This run uses the ASAP7 PDK with modified .lib files. The gates' delay, capacitance and power values were changed, so the results differ from those of the original ASAP7. The other PDK files (.lef, .gds, wire RC) are unchanged.

==> src/rtl/pia_riot_pkg.sv <==
// Purpose: shared constants for the PIA/RIOT block (register map, prescale codes, TIMINT bits).
// Latency: n/a (constants and pure helper functions only).
// Backpressure: n/a.
package pia_riot_pkg;

    // Register map
    localparam logic [6:0] ADR_INTIM      = 7'h04;
    localparam logic [6:0] ADR_TIMINT     = 7'h05;
    localparam logic [6:0] ADR_INTIM_HI   = 7'h06;
    localparam logic [6:0] ADR_EDGE_BASE  = 7'h04;
    localparam logic [6:0] ADR_EDGE_MASK  = 7'h7C;   // 0x04-0x07
    localparam logic [6:0] ADR_TIMER_BASE = 7'h14;
    localparam logic [6:0] ADR_TIMER_MASK = 7'h74;   // 0x14-0x17, 0x1C-0x1F
    localparam int         TIMER_IE_BIT   = 3;       // address bit enabling the timer IRQ

    // Prescale select encodings (address bits [1:0] of a timer write)
    localparam logic [1:0] PRESC_1    = 2'd0;
    localparam logic [1:0] PRESC_8    = 2'd1;
    localparam logic [1:0] PRESC_64   = 2'd2;
    localparam logic [1:0] PRESC_1024 = 2'd3;

    // TIMINT bit positions
    localparam int TIMINT_TIMER_BIT = 7;
    localparam int TIMINT_EDGE_BIT  = 6;

    // Terminal count of the prescaler: prescale - 1
    function automatic logic [9:0] presc_last(input logic [1:0] sel);
        case (sel)
            PRESC_1:  return 10'd0;
            PRESC_8:  return 10'd7;
            PRESC_64: return 10'd63;
            default:  return 10'd1023;
        endcase
    endfunction

    // Data register address of I/O port n; its DDR sits at the next address
    function automatic logic [6:0] port_base(input int n);
        return (n < 2) ? 7'(2 * n) : 7'(8 + 2 * (n - 2));
    endfunction

endpackage

==> src/rtl/pia_riot_timer.sv <==
// Purpose: interval timer - prescaler, INTIM down-counter, underflow flag.
// Latency: load takes effect on the strobe edge; first decrement `prescale` cycles later.
// Backpressure: none; load and flag-clear are single-cycle pulses always accepted.
module pia_riot_timer
    import pia_riot_pkg::*;
#(
    parameter int TIMER_W = 8
) (
    input  logic               clk,
    input  logic               rst_n,
    input  logic               load,
    input  logic [TIMER_W-1:0] load_val,
    input  logic [1:0]         load_sel,
    input  logic               clr_flag,
    output logic [TIMER_W-1:0] intim,
    output logic               flag
);

    logic [9:0] presc_cnt;
    logic [1:0] presc_sel;
    logic       fast;       // set on underflow: count every cycle until the next load
    logic       tick;
    logic       underflow;

    assign tick      = fast | (presc_cnt == presc_last(presc_sel));
    assign underflow = tick & (intim == '0);

    // Prescaler, counter and flag; a load overrides any same-cycle underflow
    always_ff @(posedge clk or negedge rst_n) begin
        if (!rst_n) begin
            presc_cnt <= 10'd0;
            presc_sel <= PRESC_1024;
            fast      <= 1'b0;
            intim     <= '0;
            flag      <= 1'b0;
        end else if (load) begin
            presc_cnt <= 10'd0;
            presc_sel <= load_sel;
            fast      <= 1'b0;
            intim     <= load_val;
            flag      <= 1'b0;
        end else begin
            presc_cnt <= tick ? 10'd0 : presc_cnt + 10'd1;
            if (tick) begin
                intim <= intim - TIMER_W'(1);
            end
            if (underflow) begin
                fast <= 1'b1;
                flag <= 1'b1;
            end else if (clr_flag) begin
                flag <= 1'b0;
            end
        end
    end

endmodule

==> src/rtl/pia_riot.sv <==
// Purpose: PIA/RIOT-style I/O ports, interval timer and optional PA7 edge detector (PIA_RIOT_EDGE_DET_EN).
// Latency: writes take effect on the strobe edge; dat_o is registered, valid one cycle after a read.
// Backpressure: none; every strobe is accepted in its cycle.
module pia_riot
    import pia_riot_pkg::*;
#(
    parameter int NPORTS  = 2,
    parameter int TIMER_W = 8
) (
    input  logic                clk_i,
    input  logic                rst_ni,
    input  logic                stb_i,
    input  logic                we_i,
    input  logic [6:0]          adr_i,
    input  logic [7:0]          dat_i,
    output logic [7:0]          dat_o,
    output logic                irq_o,
    input  logic [8*NPORTS-1:0] port_i,
    output logic [8*NPORTS-1:0] port_o,
    output logic [8*NPORTS-1:0] port_dir_o
);

    logic               wr_en;
    logic               rd_en;
    logic               timer_load;
    logic               timer_ie;
    logic               timer_flag;
    logic [TIMER_W-1:0] intim;
    logic [15:0]        intim_ext;
    logic               edge_flag;
    logic               edge_ie;
    logic [7:0]         rd_dat;

    assign wr_en      = stb_i & we_i;
    assign rd_en      = stb_i & ~we_i;
    assign timer_load = wr_en & ((adr_i & ADR_TIMER_MASK) == ADR_TIMER_BASE);
    assign intim_ext  = 16'(intim);

    pia_riot_timer #(.TIMER_W(TIMER_W)) u_timer (
        .clk      (clk_i),
        .rst_n    (rst_ni),
        .load     (timer_load),
        .load_val (TIMER_W'(dat_i)),
        .load_sel (adr_i[1:0]),
        .clr_flag (rd_en & (adr_i == ADR_INTIM)),
        .intim    (intim),
        .flag     (timer_flag)
    );

    // Timer IRQ enable is re-latched by every timer load
    always_ff @(posedge clk_i or negedge rst_ni) begin
        if (!rst_ni) begin
            timer_ie <= 1'b0;
        end else if (timer_load) begin
            timer_ie <= adr_i[TIMER_IE_BIT];
        end
    end

    // Port data latches and direction registers
    always_ff @(posedge clk_i or negedge rst_ni) begin
        if (!rst_ni) begin
            port_o     <= '0;
            port_dir_o <= '0;
        end else if (wr_en) begin
            for (int n = 0; n < NPORTS; n++) begin
                if (adr_i == port_base(n)) begin
                    port_o[8*n +: 8] <= dat_i;
                end
                if (adr_i == port_base(n) + 7'd1) begin
                    port_dir_o[8*n +: 8] <= dat_i;
                end
            end
        end
    end

`ifdef PIA_RIOT_EDGE_DET_EN
    logic pa7_q;
    logic edge_pol;     // 1 = rising edge, 0 = falling edge
    logic edge_hit;

    assign edge_hit = edge_pol ? (~pa7_q & port_i[7]) : (pa7_q & ~port_i[7]);

    // PA7 edge detector; a detected edge wins over a same-cycle TIMINT read
    always_ff @(posedge clk_i or negedge rst_ni) begin
        if (!rst_ni) begin
            pa7_q     <= 1'b0;
            edge_pol  <= 1'b0;
            edge_ie   <= 1'b0;
            edge_flag <= 1'b0;
        end else begin
            pa7_q <= port_i[7];
            if (wr_en && ((adr_i & ADR_EDGE_MASK) == ADR_EDGE_BASE)) begin
                edge_pol <= adr_i[0];
                edge_ie  <= adr_i[1];
            end
            if (edge_hit) begin
                edge_flag <= 1'b1;
            end else if (rd_en && (adr_i == ADR_TIMINT)) begin
                edge_flag <= 1'b0;
            end
        end
    end
`else
    assign edge_flag = 1'b0;
    assign edge_ie   = 1'b0;
`endif

    // Read mux: pins show through where the DDR marks a bit as input
    always_comb begin
        rd_dat = 8'h00;
        case (adr_i)
            ADR_INTIM:    rd_dat = intim_ext[7:0];
            ADR_TIMINT: begin
                rd_dat[TIMINT_TIMER_BIT] = timer_flag;
                rd_dat[TIMINT_EDGE_BIT]  = edge_flag;
            end
            ADR_INTIM_HI: rd_dat = intim_ext[15:8];
            default:      rd_dat = 8'h00;
        endcase
        for (int n = 0; n < NPORTS; n++) begin
            if (adr_i == port_base(n)) begin
                rd_dat = (port_o[8*n +: 8] & port_dir_o[8*n +: 8]) |
                         (port_i[8*n +: 8] & ~port_dir_o[8*n +: 8]);
            end else if (adr_i == port_base(n) + 7'd1) begin
                rd_dat = port_dir_o[8*n +: 8];
            end
        end
    end

    // Registered read data, held between reads
    always_ff @(posedge clk_i or negedge rst_ni) begin
        if (!rst_ni) begin
            dat_o <= 8'h00;
        end else if (rd_en) begin
            dat_o <= rd_dat;
        end
    end

    assign irq_o = (timer_flag & timer_ie) | (edge_flag & edge_ie);

endmodule

==> config.mk <==
export PLATFORM = asap7
export DESIGN_NAME = pia_riot
export DESIGN_NICKNAME = d
export VERILOG_FILES = /design/src/rtl/pia_riot_pkg.sv /design/src/rtl/pia_riot_timer.sv /design/src/rtl/pia_riot.sv
export SDC_FILE = /design/constraint.sdc
export NUM_CORES = 1
export LEC_CHECK = 0
export ABC_AREA = 1
export BUFFER_PORTS_ARGS = -buffer_cell BUFx4_ASAP7_75t_R
export CAP_MARGIN = 5
export CORE_MARGIN = 1.5
export CORE_UTILIZATION = 50
export CORNER = TC
export CTS_CLUSTER_DIAMETER = 5
export DETAILED_ROUTE_END_ITERATION = 12
export GPL_TIMING_DRIVEN = 0
export PLACE_DENSITY_LB_ADDON = 0.2
export SLEW_MARGIN = 0
export SYNTH_ARGS = -nofsm -noshare
export SYNTH_HDL_FRONTEND = slang
export SYNTH_HIERARCHICAL = 1
export SYNTH_MINIMUM_KEEP_SIZE = 0
export SYNTH_SLANG_ARGS = --single-unit
export TC_NLDM_LIB_FILES = /design/modified/asap7sc7p5t_AO_RVT_TT_nldm_211120.lib /design/modified/asap7sc7p5t_INVBUF_RVT_TT_nldm_220122.lib /design/modified/asap7sc7p5t_OA_RVT_TT_nldm_211120.lib /design/modified/asap7sc7p5t_SIMPLE_RVT_TT_nldm_211120.lib /design/modified/asap7sc7p5t_SEQ_RVT_TT_nldm_220123.lib
==> constraint.sdc <==
# times in ps, capacitances in fF
create_clock -name clk_i -period 520 [get_ports clk_i]
set_input_delay 104 -clock clk_i [delete_from_list [all_inputs] [get_ports clk_i]]
set_output_delay 104 -clock clk_i [all_outputs]
set_load 0.5 [all_outputs]
==> asap7_excerpts/config.mk <==
# Some lines of asap7/config.mk
# A value set with ?= is a default, which the design's own settings replace.
export DONT_USE_CELLS          = *x1p*_ASAP7* *xp*_ASAP7*
export DONT_USE_CELLS          += SDF* ICG*
export PLACE_DENSITY ?= 0.60
export MIN_ROUTING_LAYER       ?= M2
export MIN_CLK_ROUTING_LAYER   ?= M4
export MAX_ROUTING_LAYER       ?= M7
==> asap7_excerpts/tech.lef <==
# Some lines of asap7/lef/asap7_tech_1x_201209.lef
LAYER M2
  TYPE ROUTING ;
  DIRECTION HORIZONTAL ;
  WIDTH 0.018 ;
  PITCH 0.045 0.036 ;
END M2
LAYER M3
  TYPE ROUTING ;
  DIRECTION VERTICAL ;
  PITCH 0.036 ;
  WIDTH 0.018 ;
END M3
LAYER M4
  TYPE ROUTING ;
  DIRECTION HORIZONTAL ;
  PITCH 0.048 ;
  WIDTH 0.024 ;
END M4
LAYER M5
  TYPE ROUTING ;
  DIRECTION VERTICAL ;
  PITCH 0.048 ;
  WIDTH 0.024 ;
END M5
LAYER M6
  TYPE ROUTING ;
  DIRECTION HORIZONTAL ;
  PITCH 0.064 ;
  WIDTH 0.032 ;
END M6
LAYER M7
  TYPE ROUTING ;
  DIRECTION VERTICAL ;
  PITCH 0.064 ;
  WIDTH 0.032 ;
  TYPE ROUTING ;
  DIRECTION VERTICAL ;
END M7
# Some lines of asap7/lef/asap7sc7p5t_28_R_1x_220121a.lef
SITE asap7sc7p5t
  CLASS CORE ;
  SIZE 0.054 BY 0.270 ;
END asap7sc7p5t
==> asap7_excerpts/setRC.tcl <==
# Some lines of asap7/setRC.tcl
# kohm/um and fF/um, for estimates until the routed wires are extracted.
set_layer_rc -layer M2 -resistance 4.62311E-02 -capacitance 1.84542E-01
set_layer_rc -layer M3 -resistance 3.63251E-02 -capacitance 1.53955E-01
set_layer_rc -layer M4 -resistance 2.03083E-02 -capacitance 1.89434E-01
set_layer_rc -layer M5 -resistance 1.93005E-02 -capacitance 1.71593E-01
set_layer_rc -layer M6 -resistance 1.18619E-02 -capacitance 1.76146E-01
set_layer_rc -layer M7 -resistance 1.25311E-02 -capacitance 1.47030E-01
set_wire_rc -signal -resistance 3.23151E-02 -capacitance 1.73323E-01
set_wire_rc -clock -resistance 5.13971E-02 -capacitance 1.44549E-01
==> asap7_excerpts/modified/cells.lib <==
/* modified .lib: these are not the original PDK's values */
/* Excerpt of the modified library that the flow read. Cells: for some kinds of gate, the type with
   the most instances after synthesis of the first run. It also covers part of the worst setup path
   after layout of the first run. Delay tables are given for some arcs of that path, cut to the rows
   and columns near its slews and loads. The other tables are samples, cut to their first index
   points. All files have the units and conditions of the first. Everything else is left out. */
/* /design/modified/asap7sc7p5t_AO_RVT_TT_nldm_211120.lib (modified) */
library (asap7sc7p5t_AO_RVT_TT_nldm_211120) {
  delay_model : table_lookup;
  capacitive_load_unit (1,ff);
  leakage_power_unit : "1pW";
  time_unit : "1ps";
  voltage_unit : "1V";
  nom_voltage : 0.7;
  lu_table_template (delay_template_7x7_x1) {
    variable_1 : input_net_transition;
    variable_2 : total_output_net_capacitance;
  }
  cell (AO21x2_ASAP7_75t_R) {
    area : 0.10206;
    leakage_power () {
      value : 179.955;
    }
    pin (Y) {
      direction : output;
      function : "(A1 * A2) + (B)";
      timing () {
        related_pin : "A1";
        timing_sense : positive_unate;
        timing_type : combinational;
        cell_rise (delay_template_7x7_x1) {
          index_1 ("5, 10, 20");
          index_2 ("1.44, 2.88, 5.76");
          values ( \
            "22.1098, 26.099, 33.0249", \
            "23.3588, 27.341, 34.2677", \
            "25.7871, 29.7494, 36.6686" \
          );
        }
      }
    }
    pin (A1) {
      direction : input;
      capacitance : 0.545212;
      rise_capacitance : 0.545212;
      fall_capacitance : 0.537791;
    }
    pin (A2) {
      direction : input;
      capacitance : 0.560364;
      rise_capacitance : 0.560364;
      fall_capacitance : 0.55997;
    }
    pin (B) {
      direction : input;
      capacitance : 0.560997;
      rise_capacitance : 0.553902;
      fall_capacitance : 0.560997;
    }
  }
}
/* /design/modified/asap7sc7p5t_INVBUF_RVT_TT_nldm_220122.lib (modified) */
library (asap7sc7p5t_INVBUF_RVT_TT_nldm_211120) {
  lu_table_template (delay_template_7x7_x1) {
    variable_1 : input_net_transition;
    variable_2 : total_output_net_capacitance;
  }
  power_lut_template (power_template_7x7_x1) {
    variable_1 : input_transition_time;
    variable_2 : total_output_net_capacitance;
  }
  cell (BUFx2_ASAP7_75t_R) {
    area : 0.0729;
    leakage_power () {
      value : 231.924;
    }
    pin (Y) {
      direction : output;
      function : "A";
      timing () {
        related_pin : "A";
        timing_sense : positive_unate;
        timing_type : combinational;
        cell_fall (delay_template_7x7_x1) {
          index_1 ("5, 10, 20, 40, 80");
          index_2 ("2.88, 5.76, 11.52, 23.04");
          values ( \
            "16.3535, 20.3532, 27.7086, 42.0232", \
            "17.6508, 21.651, 29.0068, 43.3476", \
            "20.3825, 24.3318, 31.7651, 46.0989", \
            "25.4004, 29.4163, 36.8018, 51.0718", \
            "32.334, 36.5566, 44.0218, 58.4155" \
          );
        }
      }
    }
    pin (A) {
      direction : input;
      capacitance : 0.603735;
      rise_capacitance : 0.603735;
      fall_capacitance : 0.60368;
    }
  }
  cell (INVx1_ASAP7_75t_R) {
    area : 0.04374;
    leakage_power () {
      value : 110.503;
    }
    pin (Y) {
      direction : output;
      function : "!A";
      internal_power () {
        related_pin : "A";
        rise_power (power_template_7x7_x1) {
          index_1 ("5, 10, 20");
          index_2 ("0.72, 1.44");
          values ( \
            "0.114281, 0.117272", \
            "0.109263, 0.112084", \
            "0.107503, 0.109286" \
          );
        }
      }
    }
    pin (A) {
      direction : input;
      capacitance : 0.508341;
      rise_capacitance : 0.508341;
      fall_capacitance : 0.508111;
    }
  }
  cell (INVx4_ASAP7_75t_R) {
    area : 0.08748;
    pin (Y) {
      direction : output;
      function : "!A";
      timing () {
        related_pin : "A";
        timing_sense : negative_unate;
        timing_type : combinational;
        cell_fall (delay_template_7x7_x1) {
          index_1 ("20, 40, 80");
          index_2 ("5.76, 11.52, 23.04");
          values ( \
            "13.5835, 18.9838, 28.822", \
            "18.1012, 25.367, 36.3897", \
            "23.968, 34.0543, 48.7768" \
          );
        }
      }
    }
    pin (A) {
      direction : input;
      capacitance : 1.91589;
      rise_capacitance : 1.9156;
      fall_capacitance : 1.91589;
    }
  }
}
/* /design/modified/asap7sc7p5t_OA_RVT_TT_nldm_211120.lib (modified) */
library (asap7sc7p5t_OA_RVT_TT_nldm_211120) {
  lu_table_template (delay_template_7x7_x1) {
    variable_1 : input_net_transition;
    variable_2 : total_output_net_capacitance;
  }
  power_lut_template (power_template_7x7_x1) {
    variable_1 : input_transition_time;
    variable_2 : total_output_net_capacitance;
  }
  cell (OA21x2_ASAP7_75t_R) {
    area : 0.10206;
    pin (Y) {
      direction : output;
      function : "(A1 * B) + (A2 * B)";
      timing () {
        related_pin : "A2";
        timing_sense : positive_unate;
        timing_type : combinational;
        cell_fall (delay_template_7x7_x1) {
          index_1 ("20, 40");
          index_2 ("1.44, 2.88");
          values ( \
            "23.176, 26.0158", \
            "28.1112, 30.9675" \
          );
        }
      }
    }
    pin (A1) {
      direction : input;
      capacitance : 0.549137;
      rise_capacitance : 0.541674;
      fall_capacitance : 0.549137;
    }
    pin (A2) {
      direction : input;
      capacitance : 0.579042;
      rise_capacitance : 0.578085;
      fall_capacitance : 0.579042;
    }
    pin (B) {
      direction : input;
      capacitance : 0.566927;
      rise_capacitance : 0.566927;
      fall_capacitance : 0.55946;
    }
  }
  cell (OAI21x1_ASAP7_75t_R) {
    area : 0.11664;
    leakage_power () {
      value : 233.942;
    }
    pin (Y) {
      direction : output;
      function : "(!A1 * !A2) + (!B)";
      timing () {
        related_pin : "A2";
        timing_sense : negative_unate;
        timing_type : combinational;
        cell_rise (delay_template_7x7_x1) {
          index_1 ("5, 10");
          index_2 ("0.72, 1.44");
          values ( \
            "8.4724, 10.798", \
            "9.58654, 11.9186" \
          );
        }
      }
      internal_power () {
        related_pin : "B";
        when : "(!A1 * A2)";
        rise_power (power_template_7x7_x1) {
          index_1 ("5, 10");
          index_2 ("0.72, 1.44, 2.88");
          values ( \
            "0.183609, 0.185581, 0.188749", \
            "0.17826, 0.181832, 0.18313" \
          );
        }
      }
    }
    pin (A1) {
      direction : input;
      capacitance : 1.10128;
      rise_capacitance : 1.10128;
      fall_capacitance : 1.08608;
    }
    pin (A2) {
      direction : input;
      capacitance : 0.942972;
      rise_capacitance : 0.942972;
      fall_capacitance : 0.942898;
    }
    pin (B) {
      direction : input;
      capacitance : 1.23818;
      rise_capacitance : 1.23606;
      fall_capacitance : 1.23818;
    }
  }
}
/* /design/modified/asap7sc7p5t_SIMPLE_RVT_TT_nldm_211120.lib (modified) */
library (asap7sc7p5t_SIMPLE_RVT_TT_nldm_211120) {
  lu_table_template (delay_template_7x7_x1) {
    variable_1 : input_net_transition;
    variable_2 : total_output_net_capacitance;
  }
  cell (AND3x1_ASAP7_75t_R) {
    area : 0.08748;
    leakage_power () {
      value : 157.186;
    }
    pin (Y) {
      direction : output;
      function : "(A * B * C)";
    }
    pin (A) {
      direction : input;
      capacitance : 0.60155;
      rise_capacitance : 0.600884;
      fall_capacitance : 0.60155;
    }
    pin (B) {
      direction : input;
      capacitance : 0.564075;
      rise_capacitance : 0.564075;
      fall_capacitance : 0.551923;
    }
    pin (C) {
      direction : input;
      capacitance : 0.563336;
      rise_capacitance : 0.563336;
      fall_capacitance : 0.550063;
    }
  }
  cell (AND4x1_ASAP7_75t_R) {
    area : 0.10206;
    pin (Y) {
      direction : output;
      function : "(A * B * C * D)";
      timing () {
        related_pin : "A";
        timing_sense : positive_unate;
        timing_type : combinational;
        cell_fall (delay_template_7x7_x1) {
          index_1 ("20, 40, 80");
          index_2 ("0.72, 1.44");
          values ( \
            "15.782, 17.978", \
            "19.6037, 21.9439", \
            "24.8325, 27.3003" \
          );
        }
      }
    }
    pin (A) {
      direction : input;
      capacitance : 0.606512;
      rise_capacitance : 0.605332;
      fall_capacitance : 0.606512;
    }
    pin (B) {
      direction : input;
      capacitance : 0.563571;
      rise_capacitance : 0.563571;
      fall_capacitance : 0.551992;
    }
    pin (C) {
      direction : input;
      capacitance : 0.56029;
      rise_capacitance : 0.56029;
      fall_capacitance : 0.546812;
    }
    pin (D) {
      direction : input;
      capacitance : 0.579135;
      rise_capacitance : 0.579135;
      fall_capacitance : 0.565898;
    }
  }
  cell (NAND2x1_ASAP7_75t_R) {
    area : 0.08748;
    leakage_power () {
      value : 116.781;
    }
    pin (Y) {
      direction : output;
      function : "(!A) + (!B)";
    }
    pin (A) {
      direction : input;
      capacitance : 0.782245;
      rise_capacitance : 0.782245;
      fall_capacitance : 0.753637;
    }
    pin (B) {
      direction : input;
      capacitance : 0.782361;
      rise_capacitance : 0.781186;
      fall_capacitance : 0.782361;
    }
  }
  cell (NAND2x2_ASAP7_75t_R) {
    area : 0.1458;
    pin (Y) {
      direction : output;
      function : "(!A) + (!B)";
      timing () {
        related_pin : "A";
        timing_sense : negative_unate;
        timing_type : combinational;
        cell_rise (delay_template_7x7_x1) {
          index_1 ("10, 20, 40");
          index_2 ("5.76, 11.52, 23.04");
          values ( \
            "21.7256, 33.6686, 57.4884", \
            "25.5173, 37.4894, 61.3524", \
            "33.3695, 45.4676, 69.0176" \
          );
        }
      }
    }
    pin (A) {
      direction : input;
      capacitance : 1.51842;
      rise_capacitance : 1.51842;
      fall_capacitance : 1.45956;
    }
    pin (B) {
      direction : input;
      capacitance : 1.61122;
      rise_capacitance : 1.61013;
      fall_capacitance : 1.61122;
    }
  }
  cell (NOR2x1_ASAP7_75t_R) {
    area : 0.08748;
    leakage_power () {
      value : 100.117;
    }
    pin (Y) {
      direction : output;
      function : "(!A * !B)";
      timing () {
        related_pin : "A";
        timing_sense : negative_unate;
        timing_type : combinational;
        cell_rise (delay_template_7x7_x1) {
          index_1 ("5, 10");
          index_2 ("0.72, 1.44");
          values ( \
            "8.54645, 11.13", \
            "9.93105, 12.535" \
          );
        }
      }
    }
    pin (A) {
      direction : input;
      capacitance : 0.921251;
      rise_capacitance : 0.886644;
      fall_capacitance : 0.921251;
    }
    pin (B) {
      direction : input;
      capacitance : 0.935806;
      rise_capacitance : 0.935806;
      fall_capacitance : 0.933533;
    }
  }
  cell (OR3x1_ASAP7_75t_R) {
    area : 0.08748;
    leakage_power () {
      value : 138.301;
    }
    pin (Y) {
      direction : output;
      function : "(A) + (B) + (C)";
      timing () {
        related_pin : "A";
        timing_sense : positive_unate;
        timing_type : combinational;
        cell_rise (delay_template_7x7_x1) {
          index_1 ("5, 10, 20");
          index_2 ("0.72, 1.44, 2.88");
          values ( \
            "15.4335, 18.9834, 25.7296", \
            "17.3773, 20.9205, 27.6774", \
            "20.7123, 24.2641, 31.0284" \
          );
        }
      }
    }
    pin (A) {
      direction : input;
      capacitance : 0.467292;
      rise_capacitance : 0.467292;
      fall_capacitance : 0.465635;
    }
    pin (B) {
      direction : input;
      capacitance : 0.436919;
      rise_capacitance : 0.427977;
      fall_capacitance : 0.436919;
    }
    pin (C) {
      direction : input;
      capacitance : 0.437145;
      rise_capacitance : 0.427369;
      fall_capacitance : 0.437145;
    }
  }
  cell (TIEHIx1_ASAP7_75t_R) {
    area : 0.04374;
    leakage_power () {
      value : 1.78874;
    }
    pin (H) {
      direction : output;
      function : "1";
    }
  }
  cell (XOR2x2_ASAP7_75t_R) {
    area : 0.16038;
    leakage_power () {
      value : 296.726;
    }
    pin (Y) {
      direction : output;
      function : "(A * !B) + (!A * B)";
      timing () {
        related_pin : "A";
        timing_sense : positive_unate;
        timing_type : combinational;
        when : "!B";
        cell_rise (delay_template_7x7_x1) {
          index_1 ("5, 10, 20");
          index_2 ("1.44, 2.88");
          values ( \
            "16.1261, 18.861", \
            "16.9706, 19.7037", \
            "18.5365, 21.2568" \
          );
        }
      }
    }
    pin (A) {
      direction : input;
      capacitance : 0.84717;
      rise_capacitance : 0.772015;
      fall_capacitance : 0.84717;
    }
    pin (B) {
      direction : input;
      capacitance : 0.894269;
      rise_capacitance : 0.894269;
      fall_capacitance : 0.88719;
    }
  }
}
/* /design/modified/asap7sc7p5t_SEQ_RVT_TT_nldm_220123.lib (modified) */
library (asap7sc7p5t_SEQ_RVT_TT_nldm_220123) {
  lu_table_template (delay_template_7x7) {
    variable_1 : input_net_transition;
    variable_2 : total_output_net_capacitance;
  }
  power_lut_template (passive_power_template_7x1) {
    variable_1 : input_transition_time;
  }
  cell (DFFASRHQNx1_ASAP7_75t_R) {
    area : 0.37908;
    leakage_power () {
      value : 565.568;
    }
    pin (QN) {
      direction : output;
      function : "IQN";
      timing () {
        related_pin : "CLK";
        timing_sense : non_unate;
        timing_type : rising_edge;
        cell_rise (delay_template_7x7) {
          index_1 ("5, 10");
          index_2 ("0.72, 1.44, 2.88");
          values ( \
            "45.6445, 50.2606, 57.8514", \
            "47.1795, 51.7941, 59.3901" \
          );
        }
      }
    }
    pin (CLK) {
      direction : input;
      capacitance : 0.453641;
      rise_capacitance : 0.453641;
      fall_capacitance : 0.451874;
      internal_power () {
        when : "(!D * !RESETN * !SETN * !QN)";
        rise_power (passive_power_template_7x1) {
          index_1 ("5, 10");
          values ( \
            "0.168219, 0.166388" \
          );
        }
      }
    }
    pin (D) {
      direction : input;
      capacitance : 0.550445;
      rise_capacitance : 0.550445;
      fall_capacitance : 0.54758;
    }
    pin (RESETN) {
      direction : input;
      capacitance : 0.724994;
      rise_capacitance : 0.724994;
      fall_capacitance : 0.722578;
    }
    pin (SETN) {
      direction : input;
      capacitance : 1.05786;
      rise_capacitance : 1.0557;
      fall_capacitance : 1.05786;
    }
    ff (IQN,IQNN) {
      clear : "!SETN";
      clocked_on : "CLK";
      next_state : "!D";
      preset : "!RESETN";
    }
  }
}
Results with the modified .lib:
# [Word-level counts from Yosys, hierarchy flattened]
# Index checks and enable logic that the tools add are counted.
# Widths: inputs -> output; s select.
[word_totals] reg_bits=63 latchBits=0 ram_bits=0 romBits=0 inputBits=35 word_cells=64 mem_count=0
[op_classes] addsub=2 n_mul=0 n_div=0 magnitude_cmp=0 eq_ne=9 shift=0 mux=16 n_bitwise=16 reduce_logical=10
[op_table] op="$mux 8" n=6
[op_table] op="$and 8x8->8" n=4
[op_table] op="$pmux 10 s3" n=1
[op_table] op="$mux 10" n=2
[op_table] op="$not 8->8" n=2
[op_table] op="$or 8x8->8" n=2
[op_table] op="$eq 7x2->1 const B" n=2
[op_table] op="$eq 7x3->1 const B" n=2
[op_table] op="$add 10x1->10 const B" n=1
[op_table] op="$eq 10x10->1" n=1
[op_table] op="$logic_not 8->1" n=1
[op_table] op="$reduce_and 2->1" n=4
[op_table] op="$sub 8x1->8 const B" n=1
[op_table] op="$eq 7x1->1 const B" n=1
[op_table] op="$logic_not 7->1" n=1
[op_table] op="$and 1x1->1" n=6
[op_table] op="$mux 6" n=1
[op_table] op="$mux 1" n=5
[op_table] op="$eq 4x2->1 const B" n=1
[op_table] op="$pmux 2 s2" n=1
[op_table] op="$reduce_bool 2->1" n=2
[op_table] op="$reduce_bool 3->1" n=1
[op_table] op="$eq 2x1->1 const B" n=1
[op_table] op="$eq 2x2->1 const B" n=1
[op_table] op="3 further kinds" n=3

# [Longest topological paths before layout]
# Gate-level depths: netlist of the first run.
[logic_depth] depth_word=7 mapped_depth=10

# [By module]
# Netlist of the first run, hierarchy kept.
[modules_own_cells] module="pia_riot" n_inst=1 cells_per_inst=327 area_per_inst_um2=43.128 seq_area_each_um2=15.542
[modules_own_cells] module="pia_riot_timer" n_inst=1 cells_per_inst=149 area_per_inst_um2=21.535 seq_area_each_um2=8.340

# [Worst setup path before layout of the first run]
# No wires, ideal clock.
[synth_timing] path_kind="input -> register" start="input stb_i" end="register u_timer.intim[0]" arrival_time_ps=299.5 required_time_ps=501.8 slack_ps=202.3 stages=9 path_cell_list="BUFx3 > NAND2x2 > INVx4 > AND4x1 > BUFx2 > BUFx2 > BUFx2 > OA21x2 > OAI21x1"
[synth_via] elab_chain_len=3 word_cells_on_any_way=4 classes_between="mux (1); bitwise (2); reduce/logical (1)"
[synth_lines] item="start: declaration" line="pia_riot.sv:12" source="input logic stb_i,"
[synth_lines] item="$and 1x1->1 (*)" line="pia_riot.sv:34" source="assign wr_en = stb_i & we_i;"
[synth_lines] item="$and 1x1->1 (*)" line="pia_riot.sv:36" source="assign timer_load = wr_en & ((adr_i & ADR_TIMER_MASK) == ADR_TIMER_BASE);"
[synth_lines] item="named net timer_load" line="pia_riot.sv:25" source="logic timer_load;"
[synth_lines] item="$mux 8 / $reduce_bool 2->1 (equally long branches)"
[synth_lines] item="end signal: assignment" line="pia_riot_timer.sv:40" source="intim <= load_val;"
[synth_lines] item="end signal: assignment" line="pia_riot_timer.sv:45" source="intim <= intim - TIMER_W'(1);"
[synth_lines] item="end: declaration" line="pia_riot_timer.sv:15" source="output logic [TIMER_W-1:0] intim,"
# Mark *: on every way through the listed nets, which the timed path passes. The rest lies on a longest branch.
# A chain may end at the register's enable or synchronous reset.

# [Worst setup path after layout of the first run]
# Same ends and word-level chain as after synthesis.

# [The excerpt's cells in the synthesized netlist of the first run]
[synth_cells_by_type] cell="INVx1" n=82 area_um2=3.587
[synth_cells_by_type] cell="DFFASRHQNx1" n=63 area_um2=23.882
[synth_cells_by_type] cell="OAI21x1" n=48 area_um2=5.599
[synth_cells_by_type] cell="NOR2x1" n=40 area_um2=3.499
[synth_cells_by_type] cell="NAND2x1" n=39 area_um2=3.412
[synth_cells_by_type] cell="AND3x1" n=24 area_um2=2.100
[synth_cells_by_type] cell="AO21x2" n=16 area_um2=1.633
[synth_cells_by_type] cell="OA21x2" n=15 area_um2=1.531
[synth_cells_by_type] cell="NAND2x2" n=13 area_um2=1.895
[synth_cells_by_type] cell="XOR2x2" n=6 area_um2=0.962
[synth_cells_by_type] cell="BUFx2" n=5 area_um2=0.364
[synth_cells_by_type] cell="AND4x1" n=4 area_um2=0.408
[synth_cells_by_type] cell="INVx4" n=3 area_um2=0.262
[synth_cells_by_type] cell="OR3x1" n=3 area_um2=0.262
[synth_cells_by_type] cell="TIEHIx1" n=2 area_um2=0.087
[synth_cells_by_type] cell="other types (16)" n=113 area_um2=15.178
[synth_cells_by_type] cell="all cells" n=476 area_um2=64.662

# [Cell delays on the worst setup path of the routed design of the first run]
# With extracted wires. A load is pins plus wire; the timer also models wire resistance, so a delay can differ from the table's value at that load.
[layout_launch] path_kind="input -> register" port_arrival_ps=104.0
[layout_path_arcs] cell="BUFx3" pins="A to Y" edges="fall to fall" wire_delay_in_ps=0.1 in_slew_ps=0.2 output_load_fF=8.10 arc_delay_ps=17.4 out_arrival_ps=121.4
[layout_path_arcs] cell="NAND2x2" pins="A to Y" edges="fall to rise" wire_delay_in_ps=0.9 in_slew_ps=18.8 output_load_fF=13.75 arc_delay_ps=40.6 out_arrival_ps=163.0
[layout_path_arcs] cell="INVx4" pins="A to Y" edges="rise to fall" wire_delay_in_ps=1.0 in_slew_ps=73.6 output_load_fF=10.56 arc_delay_ps=29.8 out_arrival_ps=193.7
[layout_path_arcs] cell="AND4x1" pins="A to Y" edges="fall to fall" wire_delay_in_ps=2.0 in_slew_ps=41.0 output_load_fF=0.67 arc_delay_ps=19.6 out_arrival_ps=215.3
[layout_path_arcs] cell="BUFx2" pins="A to Y" edges="fall to fall" wire_delay_in_ps=0.1 in_slew_ps=7.2 output_load_fF=5.96 arc_delay_ps=20.9 out_arrival_ps=236.3
[layout_path_arcs] cell="BUFx2" pins="A to Y" edges="fall to fall" wire_delay_in_ps=0.6 in_slew_ps=19.5 output_load_fF=9.26 arc_delay_ps=28.0 out_arrival_ps=264.9
[layout_path_arcs] cell="BUFx2" pins="A to Y" edges="fall to fall" wire_delay_in_ps=0.7 in_slew_ps=29.1 output_load_fF=9.70 arc_delay_ps=31.3 out_arrival_ps=296.8
[layout_path_arcs] cell="OA21x2" pins="A2 to Y" edges="fall to fall" wire_delay_in_ps=0.3 in_slew_ps=30.1 output_load_fF=1.05 arc_delay_ps=24.9 out_arrival_ps=322.0
[layout_path_arcs] cell="OAI21x1" pins="A2 to Y" edges="fall to rise" wire_delay_in_ps=0.1 in_slew_ps=8.4 output_load_fF=0.68 arc_delay_ps=9.1 out_arrival_ps=331.1
[layout_capture] arrival_time_ps=331.2 required_time_ps=549.3 slack_ps=218.1

Results with the modified .lib:
==> metrics.md, run 1 <==
| Metric | Value |
|---|---|
| Largest net degree at the start of global routing | 64 |
| Worst Hold Path Cells | 1 |
| Setup TNS | 0 ps |
| Clock share of power | 28.1% |
| DRT iter0 DRCs | 77 |
| Average vias per placed instance | around 6.4 |
| Crit start category | primary input |
| Placer congestion estimate | 0.539 |
| Clock-pin slew on the worst setup and hold paths | 15 ps |
| First-pass GRT wire length | 2190 um |
| Status | completed |
| Seq cells post-synth | between 60 and 70 |
| HPWL reported at the end of detailed placement | 1080 um |
| Row count | 41 |
| Gr usage total | 8.31% |
| Layout Area Growth over Synthesis | 22.0% |
| Max Slew Vio Count | 0 |
| I/O Buffers | 74 |
| Clock sink count | 63 |
| Post-synth top cells | 82 x INVx1, 63 x DFFASRHQNx1, 48 x OAI21x1, 40 x NOR2x1, 39 x NAND2x1 |
| I/O pin cnt | 76 |
| Dominant cell type by area after synthesis | DFFASRHQNx1 |
| CTS Hold Bufs | 0 |
| Worst-skew pair later-pin latency | between 40 and 50 ps |
| Die Y | 14.4 um |
| Util after Layout | about 63% |
| Synth Cell Area | around 65 um2 |
| Clock tree buffer depth | 2 |
| Sequential area share after synthesis | 36.9% |
| Finish-stage setup viols | 0 |
| Leakage | between 90 and 100 nW |
| Count leader, synth | INVx1 |
| Synth top area cells | DFFASRHQNx1 37%, NOR3x1 8.7%, OAI21x1 8.7% |
| HP Class | reg2reg |
| Layout filler cell count | approximately 690 |
| Tmin final | around 300 ps |
| Worst Tran Pin Value | 146 ps |
| Max-cap violations | 0 |
| Initial Util | roughly half |
| Post-CTS Setup Bufs | 0 |
| Relative slew slack | between 50% and 60% |
| Hold violation count in the final report | 0 |
| Clock Skew | 2.83 ps |
| Synth cell types | 31 |
| Seq pwr share | 28.0% |
| Switch Pwr | 168 uW |
| Crit Path Max Fanout | 10 |
| Pwr per Cell Area | approximately 4700 nW/um2 |
| Net Sw Frac | 45.3% |
| Root buf cell | BUFx4 |
| Synth async-reset ratio | 100% |
| Placed insts | just under 700 |
| Logic pwr share | 43.9% |
| CP Capture Type | register |
| RSZ-0062 raised after global routing | false |
| Share of post-route cells with drive strength above 1 | between 30 and 40% |
| VDD IR-drop max | approximately 0.0018 V |
| Core area | 126 um2 |
| PnR Total Power | 371 uW |
| Final period utilization | 58.1% |
| FMAX | 3.31 GHz |
| Synthesized area per cell | 0.136 um2 |
| CTS H-tree depth | 3 |
| Die ar. | 207 um2 |
| Via count | between 4000 and 5000 |
| R2R depth | 7 |
| CTS tree | built |
| CP Data Arrival Time | 331 ps |
| Worst Hold Slack | 50.1 ps |
| Cts bufs inserted | 9 |
| Fin cells | 707 |
| Post-route ant nets | 0 |
| Pre-antenna DRT Iters | 4 |
| Grt ovf | 0 |
| PostCTS Resize Cnt | 0 |
| Internal power | 203 uW |
| Ys Warns | 33 |
| Residual DRC count | 0 |
| Routed wire length per instance | between 1.5 and 2 um |
| Worst EP required | ~550 ps |
| Wirelength, routed | 1360 um |
| Antenna diodes | 0 |
| Nets@finish | 657 |
| Synth Flop Type | DFFASRHQNx1 |
| Synth top area share | 36.9% |
| Synthesized instance count | between 400 and 500 |
| Critical path type | in2reg |
| Vias in the first global route | 4288 |
| Die Wd | between 10 and 15 um |
## routing by layer
metal | routed length (um) | share of wire, % | vias up | track usage, %
M7 | 0 | 0 | - | 0
M2 | 500 | 37 | 2485 | 18.1
M4 | 108 | 8.0 | 54 | 1.99
M1 | - | - | 1733 | -
M3 | 691 | 51 | 260 | 17.3
M5 | 56 | 4.1 | 0 | 3.13
M6 | 0 | 0 | 0 | 0
## worst max-delay path: stages
cell,delay [ps]
BUFx3,17
NAND2x2,41
INVx4,30
AND4x1,20
BUFx2,21
BUFx2,28
BUFx2,31
OA21x2,25
OAI21x1,9
## placed cells by master (no fill, tap or decap), drive strengths merged
cell type | synthesis | final
AND2 | 11 | 11
AND3 | 33 | 33
AND4 | 4 | 4
AO21 | 30 | 30
AOI21 | 13 | 13
BUF | 12 | 98
DFFASRHQN | 63 | 63
INV | 97 | 99
NAND2 | 52 | 52
NAND3 | 2 | 2
NOR2 | 46 | 46
NOR3 | 38 | 38
OA21 | 15 | 15
OAI21 | 48 | 48
OR2 | 1 | 1
OR3 | 3 | 3
TIEHI | 2 | 63
XOR2 | 6 | 6
## cell families (layout without fill, tap and decap cells)
logic type,count (synthesis),in the layout,share of synthesized area (%)
buf+inv,109,197,9.11
other cells,2,63,0.135
xor+xnor,6,6,1.49
flops,63,63,36.9
simple gates,190,190,34.5
compound gates,106,106,17.8
## path summary, 6_finish.rpt
kind | startpoint | end | slack [ps]
max in group asynchronous | rst_ni | u_timer/presc_sel[0]$_DFFE_PN1P_ | 381
min reg2reg | timer_ie$_DFFE_PN0P_ | timer_ie$_DFFE_PN0P_ | 50
max reg2reg | u_timer/presc_cnt[0]$_DFF_PN0_ | u_timer/presc_cnt[4]$_DFF_PN0_ | 281
max | stb_i | u_timer/intim[0]$_DFFE_PN0P_ | 218
min in group asynchronous | rst_ni | port_dir_o[0]$_DFFE_PN0P_ | 67
min | timer_ie$_DFFE_PN0P_ | timer_ie$_DFFE_PN0P_ | 50
## state kept, by name, summed over array words and instances (netlist names)
name               flops
dat_o                  8
u_timer/intim          8
port_dir_o            16
u_timer/presc_sel      2
timer_ie               1
u_timer/presc_cnt     10
port_o                16
u_timer/flag           1
u_timer/fast           1
## metrics by stage
step                area [um2]  setup slack [ps]
floorplan                 67.3               202
global placement          77.3               174
detailed placement        77.3               172
CTS                       78.9               222
global route              78.9               215
finish                    78.9               218
## power by group through the flow
stage / combinational (mW) / clock [mW] / sequential, mW
after floorplan: 0.126 / 0 / 0.102
after global placement: 0.160 / 0 / 0.105
after detailed placement: 0.162 / 0 / 0.105
after CTS: 0.163 / 0.105 / 0.104
after global routing: 0.172 / 0.112 / 0.106
final: 0.163 / 0.104 / 0.104
## cell type report
cell class / count / area, um2 / area share, %
multi-input cells: 302 / 34.8 / 44.1
inverters: 97 / 4.56 / 5.79
repair buffers: 74 / 7.55 / 9.58
flip-flops and latches: 63 / 23.9 / 30.3
plain buffers: 12 / 1.33 / 1.68
tie cells: 63 / 2.76 / 3.49
clock inverters: 2 / 0.0875 / 0.111
well taps: 82 / 2.39 / 3.03
clock buffers: 12 / 1.50 / 1.90
(Power assumes the default switching activity.)
==> inputs of run 2 (changes only) <==
--- a/config.mk
+++ b/config.mk
@@ -5,7 +5,7 @@
 export SDC_FILE = /design/constraint.sdc
 export NUM_CORES = 1
 export LEC_CHECK = 0
-export ABC_AREA = 1
+export ABC_AREA = 0
 export BUFFER_PORTS_ARGS = -buffer_cell BUFx4_ASAP7_75t_R
 export CAP_MARGIN = 5
 export CORE_MARGIN = 1.5
==> constraint.sdc (replaced) <==
# times in ps, capacitances in fF
create_clock -name clk_i -period 270 [get_ports clk_i]
set_input_delay 54 -clock clk_i [delete_from_list [all_inputs] [get_ports clk_i]]
set_output_delay 54 -clock clk_i [all_outputs]
set_load 0.5 [all_outputs]
Results with the modified .lib:
==> metrics.md, run 2 <==
| Metric | Value |
|---|---|
| CP Data Arrival Time | 319 ps (-12 ps) |
| Die Y | 13.5 um (-6.2%) |
| HP Class | in2async |
| Clock sink count | 63 (unchanged) |
| Worst Tran Pin Value | 137 ps (-9.00 ps) |
| Synth top area cells | DFFASRHQNx1 43%, NAND2x1 8.9%, OA21x2 8.2% |
| Pwr per Cell Area | 9190 nW/um2 (+96%) |
| Failing checks | setup timing |
| Crit start category | register |
| Gr usage total | 9.00% (+0.69 points) |
| Synth top area share | 43.5% (+6.5 points) |
| FMAX | 3.48 GHz |
| Residual DRC count | 0 (unchanged) |
| Worst Hold Slack | 21.3 ps (-28.8 ps) |
| GR Layer Usage M3 | 17.3% (about the same) |
| Largest net degree at the start of global routing | 64 (unchanged) |
| GR Util M4 | 3.26% (+1.3 points) |
| Clock-pin slew on the worst setup and hold paths | 22 ps (+6 ps) |
| Crit Path Max Fanout | 5 (-5) |
| Final period utilization | 107% |
| Slowest-stage cell, CP | OR5x1 |
| Vias in the first global route | 4110 (-4.2%) |
| Finish-stage setup viols | 20 (+20) |
| Count leader, synth | INVx1 |
| Hold violation count in the final report | 0 (unchanged) |
| Max-cap violations | 0 (unchanged) |
| Die Wd | 13.5 um (-6.2%) |
| VDD IR-drop max | 0.00557 V (+210%) |
| Wirelength, routed | 1310 um (-3.4%) |
| Clock tree buffer depth | 2 (unchanged) |
| Top flop regs | port_dir_o x16, port_o x16, u_timer/presc_cnt x10 |
| GR Util M2 | 21.0% (+2.9 points) |
| HPWL reported at the end of detailed placement | 988 um (-8.4%) |
| Routed wire length per instance | 2.00 um (+4.1%) |
| Crit-path cells | OR5x1 -> OR3x1 -> AO222x2 -> BUFx6f -> AOI21x1 -> OA211x2 |
| Commonest non-fill, non-tap cells in the layout | 79 x INVx1, 75 x BUFx4, 63 x DFFASRHQNx1, 63 x TIEHIx1, 55 x NAND2x1 |
| Storage cell area | 23.9 um2 (unchanged) |
| CTS tree | built |
| Sequential area share after synthesis | 43.5% (+6.5 points) |
| DRT iter0 DRCs | 123 (+60%) |
| Logic pwr share | 41.7% (-2.2 points) |
| Max Slew Vio Count | 0 (unchanged) |
| Average vias per placed instance | 6.70 (+4.5%) |
| Synth cell types | 31 (unchanged) |
| Critical path type | reg2reg |
| Initial Util | 51.4% (-0.13 points) |
| Grt ovf | 0 (unchanged) |
| Post-route ant nets | 0 (unchanged) |
| Post-synth top cells | 74 x INVx1, 63 x DFFASRHQNx1, 56 x NAND2x1, 44 x OA21x2, 28 x OR3x1 |
| Antenna diodes | 0 (unchanged) |
| Synth Cell Area | 54.9 um2 (-15%) |
| Seq pwr share | 34.3% (+6.3 points) |
| CTS H-tree depth | 3 (unchanged) |
| Layout filler cell count | 606 (-12%) |
| GR peak layer | M2 |
| Nets@finish | 610 (-7.2%) |
| Largest stage delay on the critical path | 63 ps (+22 ps) |
| Placer congestion estimate | 0.526 (-2.4%) |
| Synthesized area per cell | 0.132 um2 (-2.8%) |
| Clock Skew | 4.22 ps (+1.39 ps) |
| Status | finished, violations left |
| Clock share of power | 24.0% (-4.1 points) |
| Die ar. | 182 um2 (-12%) |
| Via count | 4395 (-3.0%) |
| Design area | 70.0 um2 (-11%) |
| Synth Flop Type | DFFASRHQNx1 |
| I/O pin cnt | 76 (unchanged) |
| I/O Buffers | 75 (+1.4%) |
| Share of post-route cells with drive strength above 1 | 36.7% (+5.7 points) |
| Synth async-reset ratio | 100% (unchanged) |
| CTS Hold Bufs | 0 (unchanged) |
| Pre-antenna DRT Iters | 4 (unchanged) |
| Switch Pwr | 267 uW (+59%) |
| Row count | 38 (-7.3%) |
| Seq cells post-synth | 63 (unchanged) |
| Multi-input logic area | 26.3 um2 (-24%) |
| Post-Place Cell Area | 67.5 um2 (-13%) |
| Layout Area Growth over Synthesis | 27.4% |
| Relative slew slack | 57.1% (+2.8 points) |
| Dominant cell type by area after synthesis | DFFASRHQNx1 |
| Tmin final | 288 ps |
| Leakage | 101 nW (+5.3%) |
| Worst EP required | 301 ps (-248 ps) |
| Setup WS post-layout | -17.8 ps (-236 ps) |
| First-pass GRT wire length | 2090 um (-4.5%) |
| Worst-skew pair later-pin latency | 48 ps (about the same) |
| Critical path's top delay family | simple AND/OR/NAND/NOR gates |
| Most common cell after layout, fill and taps aside | INVx1 |
| Ys Warns | 33 (unchanged) |
| R2R depth | 6 (-1) |
| Setup TNS | -227 ps (-227 ps) |
| RSZ-0062 raised after global routing | true |
| Net Sw Frac | 41.4% (-3.8 points) |
| PnR Total Power | 643 uW (+74%) |
| Synthesized instance count | 416 (-13%) |
| Crit path buf inv count | 1 (-4) |
| Cts bufs inserted | 9 (unchanged) |
| CP Capture Type | register |
| Worst path depth | 6 (-3) |
| Internal power | 377 uW (+86%) |
| Core area | 107 um2 (-15%) |
| Root buf cell | BUFx2 |
run 2: cell types whose count changed in the layout (fill, tap and decap cells not counted), sizes merged, moves of 13 or more:
cell,delta
OR3,+25
OAI21,-44
AND3,-22
NOR2,-41
INV,-20
OA21,+29
OR2,+13
NOR3,-37
BUF,+19
run 2: timing repair:
item	4_1_cts	5_1_grt
pin swaps	7	4
cloned	2	0
resized for setup	5	0
hold endpoints to repair	0	0
endpoints found under the setup margin	20	20
setup buffers	9	1
run 2: per-layer routing:
layer	vias to the layer above	routed length [um]
M1	1641	-
M2	2395	486
M3	309	629
M4	50	151
M5	0	43
M6	0	0
M7	-	0
run 2: power by group through the flow:
stage	Combinational, mW	Clock (mW)	Sequential [mW]
after floorplan	0.172	0	0.221
after global placement	0.235	0	0.229
after detailed placement	0.239	0	0.229
after CTS	0.266	0.156	0.221
after global routing	0.285	0.167	0.224
final	0.269	0.154	0.221
run 2: worst reg2reg max path, stage by stage, from the launching register on:
cell         delay, ps
DFFASRHQNx1         56
OR5x1               63
OR3x1               36
AO222x2             52
BUFx6f              18
AOI21x1             21
OA211x2             27
run 2: final timing paths:
check	startpoint	end	slack (ps)
worst max register to register	u_timer/presc_cnt[3]$_DFF_PN0_	u_timer/intim[7]$_DFFE_PN0P_	-18
worst max-delay path	u_timer/presc_cnt[3]$_DFF_PN0_	u_timer/intim[7]$_DFFE_PN0P_	-18
min in group clk_i	dat_i[0]	port_dir_o[0]$_DFFE_PN0P_	30
worst min-delay path	rst_ni	u_timer/presc_cnt[1]$_DFF_PN0_	21
max in group asynchronous	rst_ni	u_timer/presc_sel[0]$_DFFE_PN1P_	193
worst min register to register	dat_o[3]$_DFFE_PN0P_	dat_o[3]$_DFFE_PN0P_	52
run 2: layout make-up:
class / count / area share, %
Tap cell: 76 / 3.17
Timing Repair Buffer: 87 / 12.4
Buffer: 19 / 2.35
Clock inverter: 5 / 0.313
Sequential cell: 63 / 34.1
Clock buffer: 11 / 1.44
Multi-Input combinational cell: 258 / 37.6
Tie cell: 63 / 3.94
Inverter: 74 / 4.63
run 2: cell families (layout without fill, tap and decap cells):
kind of cell / count (synthesis) / in the layout / synth area share [%]
xor+xnor: 3 / 3 / 0.876
simple gates: 142 / 142 / 23.3
buf+inv: 93 / 196 / 8.86
flops: 63 / 63 / 43.5
compound gates: 113 / 113 / 23.3
other cells: 2 / 63 / 0.159
run 2: metrics by stage:
stage	setup WS [ps]	utilization, %	instances
6_report	-17.8	65.4	656
5_1_grt	-24.0	65.4	656
4_1_cts	-15.8	65.4	655
3_5_place_dp	-43.0	63.1	628
3_3_place_gp	-43.4	63.1	628
2_1_floorplan	-28.8	-	477
==> inputs of run 3 (changes only) <==
--- a/config.mk
+++ b/config.mk
@@ -11,6 +11,7 @@
 export CORE_MARGIN = 1.5
 export CORE_UTILIZATION = 50
 export CORNER = TC
+export CTS_BUF_LIST = BUFx16f_ASAP7_75t_R
 export CTS_CLUSTER_DIAMETER = 5
 export DETAILED_ROUTE_END_ITERATION = 12
 export GPL_TIMING_DRIVEN = 0
Results with the modified .lib:
==> metrics.md, run 3 (synthesis gave the netlist of run 2 again) <==
| Metric | Value |
|---|---|
| Failing checks | setup timing |
| Pwr per Cell Area | 11800 nW/um2 (+29%) |
| Design area | 72.1 um2 (+3.0%) |
| Crit-path cells | OR5x1 -> OR3x1 -> AO222x2 -> BUFx6f -> AO21x1 -> AOI21x1 |
| Worst Tran Pin Value | 122 ps (-15.2 ps) |
| Die ar. | 182 um2 (unchanged) |
| RSZ-0062 raised after global routing | true |
| Clock tree buffer depth | 2 (unchanged) |
| I/O pin cnt | 76 (unchanged) |
| Leakage | 108 nW (+6.4%) |
| Row count | 38 (unchanged) |
| Routed wire length per instance | 2.02 um (+0.91%) |
| CTS H-tree depth | 3 (unchanged) |
| Clock-pin slew on the worst setup and hold paths | 7 ps (-15 ps) |
| Wirelength, routed | 1330 um (+1.1%) |
| Nets@finish | 611 (+0.16%) |
| Commonest non-fill, non-tap cells in the layout | 79 x INVx1, 75 x BUFx4, 63 x DFFASRHQNx1, 63 x TIEHIx1, 55 x NAND2x1 |
| Crit Path Max Fanout | 10 (+5) |
| FMAX | 3.46 GHz (-0.52%) |
| Post-Place Cell Area | 67.5 um2 (unchanged) |
| Top flop regs | port_dir_o x16, port_o x16, u_timer/presc_cnt x10 |
| VDD IR-drop max | 0.00862 V (+55%) |
| Vias in the first global route | 4086 (-0.58%) |
| Gr usage total | 9.04% (+0.038 points) |
| Util after Layout | 67.4% (+2.0 points) |
| Residual DRC count | 0 (unchanged) |
| HP Class | in2async |
| Relative slew slack | 61.8% (+4.8 points) |
| Root buf cell | BUFx16f |
| Reg2reg end | u_timer/flag$_DFFE_PN0P_ |
| Core area | 107 um2 (unchanged) |
| Hold violation count in the final report | 0 (unchanged) |
| Share of post-route cells with drive strength above 1 | 36.8% (+0.11 points) |
| Max Slew Vio Count | 0 (unchanged) |
| R2R depth | 6 (unchanged) |
| Pre-antenna DRT Iters | 4 (unchanged) |
| Finish-stage setup viols | 20 (unchanged) |
| Largest net degree at the start of global routing | 64 (unchanged) |
| Place WS | -43.0 ps (unchanged) |
| Cts bufs inserted | 9 (unchanged) |
| Die Wd | 13.5 um (unchanged) |
| Layout Area Growth over Synthesis | 31.2% |
| Setup WS post-layout | -19.3 ps (-1.51 ps) |
| Most common cell after layout, fill and taps aside | INVx1 |
| Clock sink count | 63 (unchanged) |
| Grt ovf | 0 (unchanged) |
| Initial Util | 51.4% (unchanged) |
| Slowest-stage cell, CP | OR5x1 |
| R2R setup slack | -19 ps (-2 ps) |
| Largest stage delay on the critical path | 63 ps (about the same) |
| Final period utilization | 107% (+0.56 points) |
| HPWL reported at the end of detailed placement | 988 um (unchanged) |
| Via count | 4367 (-0.64%) |
| Post-route ant nets | 0 (unchanged) |
| Worst Hold Slack | 39.4 ps (+18.1 ps) |
| Placer congestion estimate | 0.526 (unchanged) |
| Critical path type | reg2reg |
| Worst EP required | 285 ps (-16 ps) |
| CP Data Arrival Time | 304 ps (-15 ps) |
| Antenna diodes | 0 (unchanged) |
| Worst Setup SP | u_timer/presc_cnt[2]$_DFF_PN0_ |
| Worst-skew pair later-pin latency | 36 ps (-11 ps) |
| Max-cap violations | 0 (unchanged) |
| Tmin final | 289 ps (+1.51 ps) |
| Setup TNS | -200 ps (+26.8 ps) |
| DRT iter0 DRCs | 163 (+33%) |
| Die Y | 13.5 um (unchanged) |
| Average vias per placed instance | 6.65 (-0.79%) |
| CTS tree | built |
| Crit start category | register |
| I/O Buffers | 75 (unchanged) |
| Status | finished, violations left |
| First-pass GRT wire length | 2100 um (+0.29%) |
| Clock Skew | 2.81 ps (-1.40 ps) |
| CP Capture Type | register |
| Worst r2r src | u_timer/presc_cnt[2]$_DFF_PN0_ |
## run 3: cell count changes in the layout (fill, tap and decap cells not counted)
cell     delta
BUFx3       +2
BUFx8       -2
BUFx2      -10
BUFx16f     +9
INVx2       +2
## run 3: worst max-delay path by stage
stage | end | slack (ps) | cells after the start
2_1_floorplan | u_timer/fast$_DFFE_PN0P_ | -29 | 6
3_3_place_gp | u_timer/flag$_DFFE_PN0P_ | -43 | 6
3_5_place_dp | u_timer/flag$_DFFE_PN0P_ | -43 | 6
4_1_cts | u_timer/flag$_DFFE_PN0P_ | -15 | 6
5_1_grt | u_timer/fast$_DFFE_PN0P_ | -24 | 6
6_report | u_timer/flag$_DFFE_PN0P_ | -19 | 6
## run 3: worst max-delay path, delay by kind of cell, from the launching register on
| family | cells | cell delay, ps |
|---|---|---|
| AND/OR/NAND/NOR | 2 | 101 |
| AO/OA/AOI/OAI | 3 | 94 |
| flip-flops | 1 | 52 |
| buffers and inverters | 1 | 19 |
## run 3: final cells by class
cell class	instances	area, um2
plain buffers	19	1.65
well taps	76	2.22
multi-input cells	258	26.3
flip-flops and latches	63	23.9
tie cells	63	2.76
fillers	597	34.8
clock buffers	9	2.89
clock inverters	7	0.335
inverters	74	3.24
repair buffers	88	8.79
## run 3: metal layers
metal | wire, um | track usage (%) | share of wire (%)
M2 | 492 | 21.1 | 37
M3 | 652 | 17.5 | 49
M4 | 135 | 3.02 | 10
M5 | 44 | 2.70 | 3.3
M6 | 0 | 0 | 0
M7 | 0 | 0 | 0
## run 3: report_power, final
group | internal [mW] | leakage [nW] | switching (mW) | total (mW)
Clock | 0.235 | 8.32 | 0.124 | 0.359
Sequential | 0.182 | 23.0 | 0.0424 | 0.224
Combinational | 0.139 | 76.5 | 0.132 | 0.271
Total | 0.555 | 108 | 0.298 | 0.854
## run 3: timing repair
action	CTS	global route
gates resized for setup	5	0
hold buffers	0	0
pin swaps	8	3
setup buffers	8	4
gates cloned	1	0
endpoints found under the setup margin	21	24
## run 3: metrics by stage
step,power [mW],instances
CTS,0.848,653
floorplan,0.394,477
finish,0.854,657
global route,0.887,657
detailed placement,0.468,628
global placement,0.464,628
